$ cat src/rtl/cpu_phase_sequencer.sv
// cpu_phase_sequencer
//
// Multi-cycle phase controller for the RISC-V core. A single clock and a set of
// per-phase enables replace the old divided clocks. Every instruction walks
// through fetch, register read, execute, an optional mul/div wait, an optional
// RAM/IO access and write-back. The block also counts retired instructions and
// raises a sticky flag when a mul/div unit never reports completion.
//
// State table
//   state  | code | meaning
//   IDLE   |  0   | parked; waits for run
//   FETCH  |  1   | ROM fetch and PC update (en_fetch)
//   DECODE |  2   | register read; decode flags latched (en_reg_rd)
//   EXEC   |  3   | ALU operate; mul/div start pulse if needed (en_alu)
//   MDWAIT |  4   | waiting for mul/div completion or timeout
//   MEM    |  5   | RAM/GPIO access until mem_ready (en_ram)
//   WB     |  6   | register write-back; instruction retires (en_reg_wr)
//   (7)    |  7   | illegal; recovers to IDLE on the next cycle
//
// Parameters
//   MULDIV_TIMEOUT  maximum number of MDWAIT cycles before write-back is forced
//   CNT_W           width of the retired-instruction counter
//
// Ports
//   clk            system clock
//   rst            synchronous active-high reset
//   run            level; sequencing proceeds while high, parks in IDLE after WB when low
//   is_mul_div     decode result, sampled in DECODE
//   is_mem         decode result (load/store), sampled in DECODE
//   alu_complete   mul/div done, honoured in MDWAIT only
//   mem_ready      RAM/GPIO access done, honoured in MEM only
//   en_fetch       ROM fetch / PC update enable
//   en_reg_rd      register file read enable
//   en_alu         ALU operate enable
//   mul_div_start  one-cycle start pulse to the mul/div unit
//   en_ram         RAM/IO bus access enable
//   en_reg_wr      register file write-back enable
//   busy           high in every state except IDLE
//   timeout_err    sticky mul/div timeout flag, cleared only by rst
//   retired        retired-instruction count, wraps silently
//   state          current state code, for debug

module cpu_phase_sequencer #(
  parameter int MULDIV_TIMEOUT = 64,
  parameter int CNT_W          = 32
) (
  input  logic             clk,
  input  logic             rst,
  input  logic             run,
  input  logic             is_mul_div,
  input  logic             is_mem,
  input  logic             alu_complete,
  input  logic             mem_ready,
  output logic             en_fetch,
  output logic             en_reg_rd,
  output logic             en_alu,
  output logic             mul_div_start,
  output logic             en_ram,
  output logic             en_reg_wr,
  output logic             busy,
  output logic             timeout_err,
  output logic [CNT_W-1:0] retired,
  output logic [2:0]       state
);

  // A timeout of 1 would give a zero-width counter; keep at least one bit.
  localparam int WAIT_W = (MULDIV_TIMEOUT > 1) ? $clog2(MULDIV_TIMEOUT) : 1;
  localparam logic [WAIT_W-1:0] WAIT_LAST = WAIT_W'(MULDIV_TIMEOUT - 1);

  localparam logic [2:0] S_IDLE   = 3'd0;
  localparam logic [2:0] S_FETCH  = 3'd1;
  localparam logic [2:0] S_DECODE = 3'd2;
  localparam logic [2:0] S_EXEC   = 3'd3;
  localparam logic [2:0] S_MDWAIT = 3'd4;
  localparam logic [2:0] S_MEM    = 3'd5;
  localparam logic [2:0] S_WB     = 3'd6;

  logic [2:0]        state_q;
  logic [2:0]        state_d;
  logic              md_q;
  logic              mem_q;
  logic [WAIT_W-1:0] wait_cnt;
  logic              timeout_q;
  logic [CNT_W-1:0]  retired_q;
  logic              wait_last;
  logic              timeout_hit;

  assign wait_last = (wait_cnt == WAIT_LAST);

  // alu_complete on the final allowed cycle still counts as a clean finish.
  assign timeout_hit = (state_q == S_MDWAIT) && !alu_complete && wait_last;

  always_comb begin
    state_d = S_IDLE;
    case (state_q)
      S_IDLE:   state_d = run ? S_FETCH : S_IDLE;
      S_FETCH:  state_d = S_DECODE;
      S_DECODE: state_d = S_EXEC;
      S_EXEC: begin
        // mul/div never touches memory, so it wins when both flags are set
        if (md_q) begin
          state_d = S_MDWAIT;
        end else if (mem_q) begin
          state_d = S_MEM;
        end else begin
          state_d = S_WB;
        end
      end
      S_MDWAIT: state_d = (alu_complete || wait_last) ? S_WB : S_MDWAIT;
      S_MEM:    state_d = mem_ready ? S_WB : S_MEM;
      S_WB:     state_d = run ? S_FETCH : S_IDLE;
      default:  state_d = S_IDLE;
    endcase
  end

  always_ff @(posedge clk) begin
    if (rst) begin
      state_q   <= S_IDLE;
      md_q      <= 1'b0;
      mem_q     <= 1'b0;
      wait_cnt  <= '0;
      timeout_q <= 1'b0;
      retired_q <= '0;
    end else begin
      state_q <= state_d;

      if (state_q == S_DECODE) begin
        md_q  <= is_mul_div;
        mem_q <= is_mem;
      end

      if (state_q == S_EXEC) begin
        wait_cnt <= '0;
      end else if (state_q == S_MDWAIT && !alu_complete && !wait_last) begin
        wait_cnt <= wait_cnt + WAIT_W'(1);
      end

      if (timeout_hit) begin
        timeout_q <= 1'b1;
      end

      if (state_q == S_WB) begin
        retired_q <= retired_q + CNT_W'(1);
      end
    end
  end

  // Moore outputs straight from the state register
  assign en_fetch      = (state_q == S_FETCH);
  assign en_reg_rd     = (state_q == S_DECODE);
  assign en_alu        = (state_q == S_EXEC);
  assign mul_div_start = (state_q == S_EXEC) && md_q;
  assign en_ram        = (state_q == S_MEM);
  assign en_reg_wr     = (state_q == S_WB);
  assign busy          = (state_q != S_IDLE);
  assign timeout_err   = timeout_q;
  assign retired       = retired_q;
  assign state         = state_q;

endmodule

$ cat config.mk
export PLATFORM = asap7
export DESIGN_NAME = cpu_phase_sequencer
export DESIGN_NICKNAME = d
export VERILOG_FILES = /design/src/rtl/cpu_phase_sequencer.sv
export SDC_FILE = /design/constraint.sdc
export NUM_CORES = 1
export LEC_CHECK = 0
export BUFFER_PORTS_ARGS = -buffer_cell BUFx2_ASAP7_75t_R
export CAP_MARGIN = 20
export CORE_ASPECT_RATIO = 0.7
export CORE_MARGIN = 1
export CORE_UTILIZATION = 60
export CORNER = TC
export CTS_CLUSTER_DIAMETER = 40
export CTS_CLUSTER_SIZE = 28
export DETAILED_ROUTE_END_ITERATION = 6
export GPL_TIMING_DRIVEN = 0
export PLACE_DENSITY = 0.95
export SLEW_MARGIN = 0
export SYNTH_ARGS = -nofsm -noshare
export SYNTH_HDL_FRONTEND = slang
export SYNTH_SLANG_ARGS = --single-unit
$ cat constraint.sdc
# times in ps, capacitances in fF
create_clock -name clk -period 830 [get_ports clk]
set_input_delay 83 -clock clk [delete_from_list [all_inputs] [get_ports clk]]
set_output_delay 83 -clock clk [all_outputs]
set_load 1 [all_outputs]
==> results.md, run 1 <==
* Port Buffer Count at 48
* Clock H-tree levels at 2
* Count of endpoints failing hold in the final timing report at 0
* Core region area at 55.7 sq um
* Unrepaired setup endpoints after global routing: no
* Fraction of the mapped netlist area in simple logic gates at 0.348
* Setup CP Type: reg -> out
* Overflow left after global routing at 0
* Pre-Repair DR Iteration Count at 4
* Die Outline Area at 91.8 sq um
* Routed wire length on M4 at 67 um
* Largest stage delay on the critical path at 60 ps
* Crit path arrival time at 255 ps
* Final WL at 657 um
* Slew of the pin with the lowest slew margin at 59.9 ps
* Most frequent cell after synthesis: INVx1_ASAP7_75t_R
* Cts-stage hold buffer count at 0
* Final Total Pwr at 106 uW
* Dpl cells at 376
* Top cells by instance count after synthesis: INVx1_ASAP7_75t_R, DFFHQNx1_ASAP7_75t_R, OR3x1_ASAP7_75t_R
* M2 layer wirelength in the final routing at 246 um
* Post-Synthesis Cell Area at 34.2 sq um
* Depth of the most critical reg-to-reg path at 6
* Synth warnings at 1
* Min Tclk post-route at 338 ps
* Hold/Removal Path Class: in -> reg
* Die Span X at 11.0 um
* Number of antenna diodes at 0
* Number of max-slew violations in the final report at 0
* Average via count per standard cell at just under 7
* XOR/XNOR Fraction of Synth Area at 0.0562
* Maximum count of clock buffers along a single path at 2
* Min-Delay Endpoint: retired[21]$_SDFFE_PP0P_
* Critical-path maximum fanout at 10
* Vias in the first global route at 2403
* Area post-placement at 39.1 sq um
* Synth area leaders: DFFHQNx1_ASAP7_75t_R, OR3x1_ASAP7_75t_R, OR4x1_ASAP7_75t_R
* Hold Path Origin: rst
* Cell at the root of the clock tree: BUFx2_ASAP7_75t_R
* 1st-iter DRT viols at between 60 and 70
* Height of the die at roughly 8.3 um
* Initial Util at 0.615
* Routed M3 length at around 320 um
* Number of buffers added for setup after CTS at 0
* Skew-Pair Late Insertion Delay at 57 ps
* Antenna-violating nets left at 0
* Result of the run: finished clean
* Yosys reg bits at 44
* Layout area overhead at 15.8%
* Final weighted congestion of routability-driven global placement at 0.523
* TritonCTS clock tree: built
* Post-CTS clock slew at the launch and capture registers of the worst setup and hold paths at 43 ps
* Share of flip-flops with an asynchronous set or reset after synthesis at 0
* Total GRT Usage at 0.0895
* Wire per inst at 1.71 um
* Worst hold stages at 2
* CP Cell Sequence: BUFx2, INVx2, OR3x1, INVx1, BUFx2
* Register-to-register path setup slack at 506 ps
* Clock sink count at 44
* Maximum resistive drop on vdd at 1360 uV
* Most common cell on crit path: BUFx2_ASAP7_75t_R
* Final std cell area, no fill at 39.7 sq um
* Number of buffers created by CTS at 5
* Launching element type of the critical path: flop
* Setup TNS at 0 ps
* Io pins at 50
* Max-Slew Margin vs Limit at 0.813
* Largest family of logic cells by synthesized area: simple AND/OR/NAND/NOR gates
* Timing-limited maximum frequency at 2.96 GHz
* Post-route fraction of the period consumed by the critical path at 0.407
* Post-synth top flop: DFFHQNx1_ASAP7_75t_R
* Standby leakage power at 39.2 nW
* R2R Path Start: retired[5]$_SDFFE_PP0P_
* Synthesized net count at slightly below 300
* Number of rows created at floorplan at 23
* Final setup violating endpoints at 0
* Max-cap viol count at 0
* Fraction of final layout cells sized beyond drive strength 1 at 0.370
* CP Capture Type: primary output
* Endpoint of the lowest-slack register-to-register path: retired[26]$_SDFFE_PP0P_
* Proportion of netlist area held by the largest area contributor at 0.375
* Synthesized instance count at 282
* Synth unique cells at 29
* Post-layout nets at 344
* Buffers and inverters on the worst path at 4
* Remaining design rule violation count at 0
* Power density of the placed cells at 2680 nW/um^2
* Compound-gate portion of the synthesized area at 0.128
* Cell type with the highest aggregate area in the netlist: DFFHQNx1_ASAP7_75t_R
* Fraction of the mapped netlist area in adder cells at 0
* Final worst clock skew at 6.07 ps
* Average instance area after synthesis at 0.121 sq um
* Via Count at about 2.7k
* Cell type of the slowest stage on the worst timing path: DFFHQNx1_ASAP7_75t_R
* Number of standard cells in the final layout excluding fillers at approximately 380
* Post-cts repair resize count at 0
* First-pass GRT wire length at 1070 um
* CP top delay family: buffers and inverters
* Sequential-to-total area share from yosys stat at 0.375
* Data required time at the worst endpoint at 747 ps
* Maximum number of pins on one net before global-route repair at 15
* DPL Wire Length at 510 um
worst register-to-register path, delay by kind of cell, from the launching register on:
kind                   cells  stage delay (ps)
buffers and inverters      1               31
flip-flops                 1               70
AND/OR/NAND/NOR            4              195
AO/OA/AOI/OAI              1               17
cell type report:
cell class	count	area, sq um
sequential	44	12.8
fill	292	16.0
buffer	12	1.06
clock inverter	3	0.219
timing repair buffer	48	3.50
inverter	47	2.13
tap	46	1.34
multi-input combinational	179	18.2
clock buffer	5	0.365
flip-flops by register name, summed over array words and instances, names as in the netlist:
signal       count
retired         32
wait_cnt         6
state            3
md_q             1
mem_q            1
timeout_err      1
cells by family after synthesis:
kind of cell / after synthesis
buffers and inverters: 59
AOI/OAI and AO/OA: 39
and+or+nand+nor: 128
DFF: 44
xor gates and xnor gates: 12
layout by cell type (no fill, tap or decap), drive strengths merged, types with 2 or more instances in the layout:
| cell type | synthesis | routed |
|---|---|---|
| OR2 | 14 | 14 |
| OR4 | 21 | 21 |
| AOI21 | 5 | 5 |
| AO21 | 9 | 9 |
| BUF | 12 | 65 |
| OA21 | 2 | 2 |
| DFFHQN | 44 | 44 |
| OR3 | 30 | 30 |
| INV | 47 | 50 |
| OR5 | 7 | 7 |
| AND2 | 14 | 14 |
| OAI21 | 15 | 15 |
| NOR2 | 6 | 6 |
| NAND2 | 9 | 9 |
| AND3 | 24 | 24 |
| OA211 | 6 | 6 |
| XNOR2 | 11 | 11 |
worst max-delay path by stage:
stage                       startpoint                  endpoint  slack [ps]  depth (start not counted)
2_1_floorplan  retired[5]$_SDFFE_PP0P_  retired[26]$_SDFFE_PP0P_         532                          6
3_3_place_gp   retired[5]$_SDFFE_PP0P_  retired[26]$_SDFFE_PP0P_         519                          6
3_5_place_dp   retired[5]$_SDFFE_PP0P_  retired[26]$_SDFFE_PP0P_         515                          6
4_1_cts            state[2]$_SDFF_PP0_                 en_reg_rd         493                          5
5_1_grt            state[2]$_SDFF_PP0_                 en_reg_rd         481                          5
6_report           state[2]$_SDFF_PP0_                 en_reg_rd         492                          5
power by group:
part / switching (mW) / internal (mW) / total, mW
Clock: 0.0214 / 0.00769 / 0.0291
Combinational: 0.00658 / 0.00595 / 0.0126
Sequential: 0.000847 / 0.0637 / 0.0646
metrics by stage:
step                       util  worst slack (ps)  hold WS, ps
after floorplan               -               532         51.9
after global placement    0.702               519         53.8
after detailed placement  0.702               515         54.8
after CTS                 0.712               493         44.0
after global routing      0.712               481         41.7
final                     0.712               492         45.0
routing by layer:
| metal | vias to the layer above | share of wire | global-route usage |
|---|---|---|---|
| M7 | - | 0 | 0 |
| M6 | 0 | 0 | 0 |
| M5 | 0 | 0.043 | 0.0307 |
| M4 | 37 | 0.10 | 0.0276 |
| M3 | 181 | 0.48 | 0.178 |
| M2 | 1372 | 0.37 | 0.199 |
| M1 | 1067 | - | - |
No activity file was read; power rests on OpenSTA's default activity.
==> inputs of run 2 (changes only) <==
--- a/config.mk
+++ b/config.mk
@@ -9,13 +9,13 @@
 export CAP_MARGIN = 20
 export CORE_ASPECT_RATIO = 0.7
 export CORE_MARGIN = 1
-export CORE_UTILIZATION = 60
+export CORE_UTILIZATION = 51
 export CORNER = TC
 export CTS_CLUSTER_DIAMETER = 40
 export CTS_CLUSTER_SIZE = 28
 export DETAILED_ROUTE_END_ITERATION = 6
 export GPL_TIMING_DRIVEN = 0
-export PLACE_DENSITY = 0.95
+export PLACE_DENSITY = 0.89
 export SLEW_MARGIN = 0
 export SYNTH_ARGS = -nofsm -noshare
 export SYNTH_HDL_FRONTEND = slang
==> constraint.sdc (replaced) <==
# times in ps, capacitances in fF
create_clock -name clk -period 301 [get_ports clk]
set_input_delay 30.1 -clock clk [delete_from_list [all_inputs] [get_ports clk]]
set_output_delay 30.1 -clock clk [all_outputs]
set_load 1 [all_outputs]
==> results.md, run 2 (synthesized netlist as in run 1, its figures left out) <==
* Final hold slack at 9.27 ps (was 45.0 ps)
* Min Tclk post-route at roughly 300 ps
* Remaining design rule violation count at 0 (unchanged)
* Slew of the pin with the lowest slew margin at 60.6 ps (was 59.9 ps)
* First-pass GRT wire length at 1090 um (was 1070 um)
* Wire per inst at 1.73 um (was 1.71 um)
* Final setup violating endpoints at 0 (unchanged)
* Number of filler instances in the final layout at 346 (was 292)
* Height of the die at 8.85 um (was 8.32 um)
* Pre-Repair DR Iteration Count at 3 (was 4)
* Layout area overhead at 19.5% (was 15.8%)
* Critical-path maximum fanout at 10 (unchanged)
* Number of standard cells in the final layout excluding fillers at 399 (was 384)
* Clock sink count at 44 (unchanged)
* Result of the run: finished clean (unchanged)
* Fraction of final layout cells sized beyond drive strength 1 at 0.393 (was 0.370)
* Total GRT Usage at 0.0818 (was 0.0895)
* Port Buffer Count at 48 (unchanged)
* Initial Util at 0.522 (was 0.615)
* Data required time at the worst endpoint at 342 ps (was 747 ps)
* Dpl cells at 380 (was 376)
* Final WL at 689 um (was 657 um)
* Vias in the first global route at 2504 (was 2403)
* Unrepaired setup endpoints after global routing: yes (was no)
* Post-layout nets at 355 (was 344)
* Launching element type of the critical path: flop (unchanged)
* Max reg flops at 32 (unchanged)
* Count of endpoints failing hold in the final timing report at 0 (unchanged)
* Setup CP Type: reg -> reg (was reg -> out)
* Via Count at 2670 (was 2657)
* 1st-iter DRT viols at 114 (was 68)
* Final worst clock skew at 5.09 ps (was 6.07 ps)
* Number of antenna diodes at 0 (unchanged)
* Final Total Pwr at 302 uW (was 106 uW)
* Total area of sequential cells at 12.8 sq um (unchanged)
* Post-route fraction of the period consumed by the critical path at 0.977
* Clock H-tree levels at 2 (unchanged)
* TritonCTS clock tree: built (unchanged)
* Maximum resistive drop on vdd at 2470 uV (was 1360 uV)
* Die Outline Area at 104 sq um (was 91.8 sq um)
* Number of max-slew violations in the final report at 0 (unchanged)
* Max-Slew Margin vs Limit at 0.811 (was 0.813)
* Hold/Removal Path Class: in -> reg (unchanged)
* Skew-Pair Late Insertion Delay at 56 ps (was 57 ps)
* Number of rows created at floorplan at 25 (was 23)
* Final core area utilization at 0.624 (was 0.712)
* Post-CTS clock slew at the launch and capture registers of the worst setup and hold paths at 40 ps (was 43 ps)
* Overflow left after global routing at 0 (unchanged)
* Maximum count of clock buffers along a single path at 2 (unchanged)
* Maximum number of pins on one net before global-route repair at 14 (was 15)
* Final weighted congestion of routability-driven global placement at 0.520 (was 0.523)
* Most common library cell in the layout ignoring fill and taps: BUFx2_ASAP7_75t_R (unchanged)
* Timing-limited maximum frequency at 3.40 GHz
* Cell at the root of the clock tree: BUFx2_ASAP7_75t_R (unchanged)
* Most frequent cells in the layout: BUFx2_ASAP7_75t_R, INVx1_ASAP7_75t_R, DFFHQNx1_ASAP7_75t_R (unchanged)
* CP Capture Type: flop (was primary output)
* Core region area at 65.6 sq um (was 55.7 sq um)
* Area occupied by multi-input gates at 18.2 sq um (about the same)
* Io pins at 50 (unchanged)
* Max-cap viol count at 0 (unchanged)
* Standby leakage power at 41.7 nW (was 39.2 nW)
* Number of buffers created by CTS at 5 (unchanged)
* Average via count per standard cell at 6.69 (was 6.92)
* Power density of the placed cells at 7370 nW/um^2 (was 2680 nW/um^2)
* Antenna-violating nets left at 0 (unchanged)
* Die Span X at 11.8 um (was 11.0 um)
* DPL Wire Length at 518 um (was 510 um)
* Crit path arrival time at 335 ps (was 255 ps)
## run 2: worst paths after layout
check | startpoint | to | slack, ps | cells after the start
max | retired[1]$_SDFFE_PP0P_ | retired[19]$_SDFFE_PP0P_ | 7 | 7
min | rst | retired[21]$_SDFFE_PP0P_ | 9 | 3
max reg2reg | retired[1]$_SDFFE_PP0P_ | retired[19]$_SDFFE_PP0P_ | 7 | 7
min reg2reg | timeout_err$_SDFFE_PP0P_ | timeout_err$_SDFFE_PP0P_ | 56 | 1
## run 2: power breakdown
| part | internal (mW) | switching [mW] | total (mW) |
|---|---|---|---|
| Combinational | 0.0182 | 0.0187 | 0.0369 |
| Sequential | 0.176 | 0.00229 | 0.178 |
| Clock | 0.0304 | 0.0562 | 0.0866 |
## run 2: area by class of cell
cell class                 instances  area share
sequential                        44       0.314
clock inverter                     1     0.00178
inverter                          47      0.0520
multi-input combinational        179       0.445
clock buffer                       7      0.0146
tap                               50      0.0356
timing repair buffer              59       0.108
buffer                            12      0.0289
## run 2: layer usage
| metal | wire length, um | up-vias | GRT usage |
|---|---|---|---|
| M7 | 0 | - | 0 |
| M6 | 0 | 0 | 0 |
| M5 | 33 | 0 | 0.0290 |
| M4 | 78 | 37 | 0.0265 |
| M3 | 319 | 176 | 0.156 |
| M2 | 258 | 1368 | 0.186 |
| M1 | - | 1089 | - |
## run 2: through the flow
stage          TNS [ps]  worst slack (ps)  area (sq um)
6_report              0              7.02          40.9
5_1_grt           -1.27             -1.27          40.9
4_1_cts               0             0.732          40.4
3_5_place_dp      -81.2             -15.7          39.2
3_3_place_gp      -60.4             -12.3          39.2
2_1_floorplan         0              3.15          34.2
## run 2: what timing repair did
action                                  CTS  global route
gates cloned                              0             0
endpoints found under the hold margin     5             0
endpoints found under the setup margin    8            12
setup buffers                             5             4
hold buffers                              2             0
pin swaps                                 1             2
resized for setup                         0             4
## run 2: critical path, stage by stage, from the launching register on
cell and delay, ps:
DFFHQNx1_ASAP7_75t_R 61, OR2x2_ASAP7_75t_R 29, OR5x1_ASAP7_75t_R 50, BUFx6f_ASAP7_75t_R 24, OR4x1_ASAP7_75t_R 41, BUFx6f_ASAP7_75t_R 24
OR3x1_ASAP7_75t_R 34, AOI21x1_ASAP7_75t_R 14
==> inputs of run 3 (changes only) <==
--- a/config.mk
+++ b/config.mk
@@ -9,13 +9,14 @@
 export CAP_MARGIN = 20
 export CORE_ASPECT_RATIO = 0.7
 export CORE_MARGIN = 1
-export CORE_UTILIZATION = 51
+export CORE_UTILIZATION = 56
 export CORNER = TC
 export CTS_CLUSTER_DIAMETER = 40
 export CTS_CLUSTER_SIZE = 28
 export DETAILED_ROUTE_END_ITERATION = 6
 export GPL_TIMING_DRIVEN = 0
-export PLACE_DENSITY = 0.89
+export PLACE_DENSITY = 0.92
+export SETUP_SLACK_MARGIN = 40.0
 export SLEW_MARGIN = 0
 export SYNTH_ARGS = -nofsm -noshare
 export SYNTH_HDL_FRONTEND = slang
==> constraint.sdc (replaced) <==
# times in ps, capacitances in fF
create_clock -name clk -period 315 [get_ports clk]
set_input_delay 31.5 -clock clk [delete_from_list [all_inputs] [get_ports clk]]
set_output_delay 31.5 -clock clk [all_outputs]
set_load 1 [all_outputs]
==> results.md, run 3 (synthesized netlist as in run 1, its figures left out) <==
* Maximum number of pins on one net before global-route repair at 15 (was 14)
* Cell type of the slowest stage on the worst timing path: DFFHQNx1_ASAP7_75t_R (unchanged)
* Setup CP Type: reg -> reg (unchanged)
* Post-CTS clock slew at the launch and capture registers of the worst setup and hold paths at 46 ps (was 40 ps)
* Antenna-violating nets left at 0 (unchanged)
* First-pass GRT wire length at 1140 um (was 1090 um)
* Most frequent cells in the layout: BUFx2_ASAP7_75t_R, INVx1_ASAP7_75t_R, DFFHQNx1_ASAP7_75t_R (unchanged)
* Launching element type of the critical path: flop (unchanged)
* Result of the run: finished clean (unchanged)
* Area post-placement at 39.1 sq um (was 39.2 sq um)
* Number of buffers created by CTS at 5 (unchanged)
* Total GRT Usage at 0.0948 (was 0.0818)
* Max-Slew Margin vs Limit at 0.806 (was 0.811)
* Final setup violating endpoints at 0 (unchanged)
* Core region area at 57.7 sq um (was 65.6 sq um)
* Skew-Pair Late Insertion Delay at 60 ps (was 56 ps)
* CP top delay family: simple AND/OR/NAND/NOR gates (unchanged)
* Number of antenna diodes at 0 (unchanged)
* Die Outline Area at 96.9 sq um (was 104 sq um)
* Number of rows created at floorplan at 23 (was 25)
* Pre-Repair DR Iteration Count at 4 (was 3)
* Routed M3 length at 377 um (was 319 um)
* Crit path arrival time at 341 ps (was 335 ps)
* Count of endpoints failing hold in the final timing report at 0 (unchanged)
* Power density of the placed cells at 7600 nW/um^2 (was 7370 nW/um^2)
* Clock H-tree levels at 2 (unchanged)
* Data required time at the worst endpoint at 359 ps (was 342 ps)
* Buffers and inverters on the worst path at 4 (was 2)
* Final WL at 772 um (was 689 um)
* Setup TNS at 0 ps (unchanged)
* Clock sink count at 44 (unchanged)
* Timing-limited maximum frequency at 3.37 GHz (was 3.40 GHz)
* Hold/Removal Path Class: in -> reg (unchanged)
* 1st-iter DRT viols at 60 (was 114)
* Max-cap viol count at 0 (unchanged)
* Via Count at 2910 (was 2670)
* Port Buffer Count at 48 (unchanged)
* Wire per inst at 1.85 um (was 1.73 um)
* Critical-path maximum fanout at 10 (unchanged)
* Most common cell on crit path: BUFx6f_ASAP7_75t_R (unchanged)
* Maximum count of clock buffers along a single path at 2 (unchanged)
* Maximum resistive drop on vdd at 5210 uV (was 2470 uV)
* Io pins at 50 (unchanged)
* Die Span X at 11.3 um (was 11.8 um)
* CP Capture Type: flop (unchanged)
* Number of max-slew violations in the final report at 0 (unchanged)
* Unrepaired setup endpoints after global routing: yes (unchanged)
* Fraction of final layout cells sized beyond drive strength 1 at 0.435 (was 0.393)
* Vias in the first global route at 2592 (was 2504)
* Final weighted congestion of routability-driven global placement at 0.516 (was 0.520)
* Height of the die at 8.54 um (was 8.85 um)
* Post-layout nets at 378 (was 355)
* Most common library cell in the layout ignoring fill and taps: BUFx2_ASAP7_75t_R (unchanged)
* Final std cell area, no fill at 43.4 sq um (was 40.9 sq um)
* Overflow left after global routing at 0 (unchanged)
* Largest stage delay on the critical path at 63 ps (was 61 ps)
* Post-route fraction of the period consumed by the critical path at 0.943 (was 0.977)
* DPL Wire Length at 508 um (was 518 um)
* Average via count per standard cell at 6.96 (was 6.69)
* Routed wire length on M4 at 88 um (was 78 um)
* Initial Util at 0.594 (was 0.522)
* Final worst clock skew at 6.87 ps (was 5.09 ps)
* Layout area overhead at 26.8% (was 19.5%)
* Min Tclk post-route at 297 ps (was 294 ps)
* Standby leakage power at 47.7 nW (was 41.7 nW)
* M2 layer wirelength in the final routing at 271 um (was 258 um)
* Max reg flops at 32 (unchanged)
* Remaining design rule violation count at 0 (unchanged)
* TritonCTS clock tree: built (unchanged)
* Slew of the pin with the lowest slew margin at 62.0 ps (was 60.6 ps)
* CP Cell Sequence: BUFx6f, INVx6, OR5x1, BUFx3, OR4x1, BUFx6f, OR3x1, AOI21x1 (was OR2x2, OR5x1, BUFx6f, OR4x1, BUFx6f, OR3x1, AOI21x1)
* Cell at the root of the clock tree: BUFx2_ASAP7_75t_R (unchanged)
run 3: layout make-up:
class                   count  area, sq um
inverters                  47         2.14
multi-input cells         179         18.2
repair buffers             82         6.56
clock inverters             1       0.0729
well taps                  46         1.34
fillers                   276         14.3
plain buffers              12         1.21
flip-flops and latches     44         12.9
clock buffers               7         1.01
run 3: through the flow:
step	util	total power [mW]	std cells	hold slack, ps	setup WS [ps]
3_5_place_dp	0.678	0.211	376	54.1	-1.59
2_1_floorplan	-	0.202	282	50.9	17.2
3_3_place_gp	0.678	0.210	376	53.4	3.08
6_report	0.753	0.330	418	5.52	18.1
4_1_cts	0.734	0.324	406	6.04	19.2
5_1_grt	0.753	0.336	418	5.74	12.5
run 3: path summary, 6_finish.rpt:
kind                                                from                        to  slack [ps]  cells past startpoint
worst max-delay path                 state[0]$_SDFF_PP0_  retired[21]$_SDFFE_PP0P_          18                      8
worst min-delay path                                 rst  timeout_err$_SDFFE_PP0P_           6                      3
worst max register to register       state[0]$_SDFF_PP0_  retired[21]$_SDFFE_PP0P_          18                      8
worst min register to register  timeout_err$_SDFFE_PP0P_  timeout_err$_SDFFE_PP0P_          53                      1
run 3: power breakdown:
group / internal (mW) / leakage (nW) / switching, mW / total (mW)
registers: 0.168 / 9.75 / 0.00246 / 0.170
logic: 0.0198 / 36.5 / 0.0191 / 0.0389
clock network: 0.0621 / 1.44 / 0.0588 / 0.121
run 3: worst register-to-register path: stages, from the launching register on:
cell and delay [ps]:
DFFHQNx1_ASAP7_75t_R 63, BUFx6f_ASAP7_75t_R 24, INVx6_ASAP7_75t_R 10, OR5x1_ASAP7_75t_R 46, BUFx3_ASAP7_75t_R 26, OR4x1_ASAP7_75t_R 44
BUFx6f_ASAP7_75t_R 25, OR3x1_ASAP7_75t_R 33, AOI21x1_ASAP7_75t_R 12
run 3: repair_timing:
action / 4_1_cts / 5_1_grt
hold buffers: 2 / 0
pin swaps: 12 / 12
setup endpoints to repair: 25 / 27
hold endpoints to repair: 5 / 0
resized for setup: 4 / 4
setup buffers: 20 / 11
gates cloned: 0 / 1
run 3: per-layer routing:
layer / global-route usage / share of wire
M6: 0 / 0
M4: 0.0314 / 0.11
M2: 0.204 / 0.35
M5: 0.0355 / 0.045
M3: 0.192 / 0.49
M7: 0 / 0
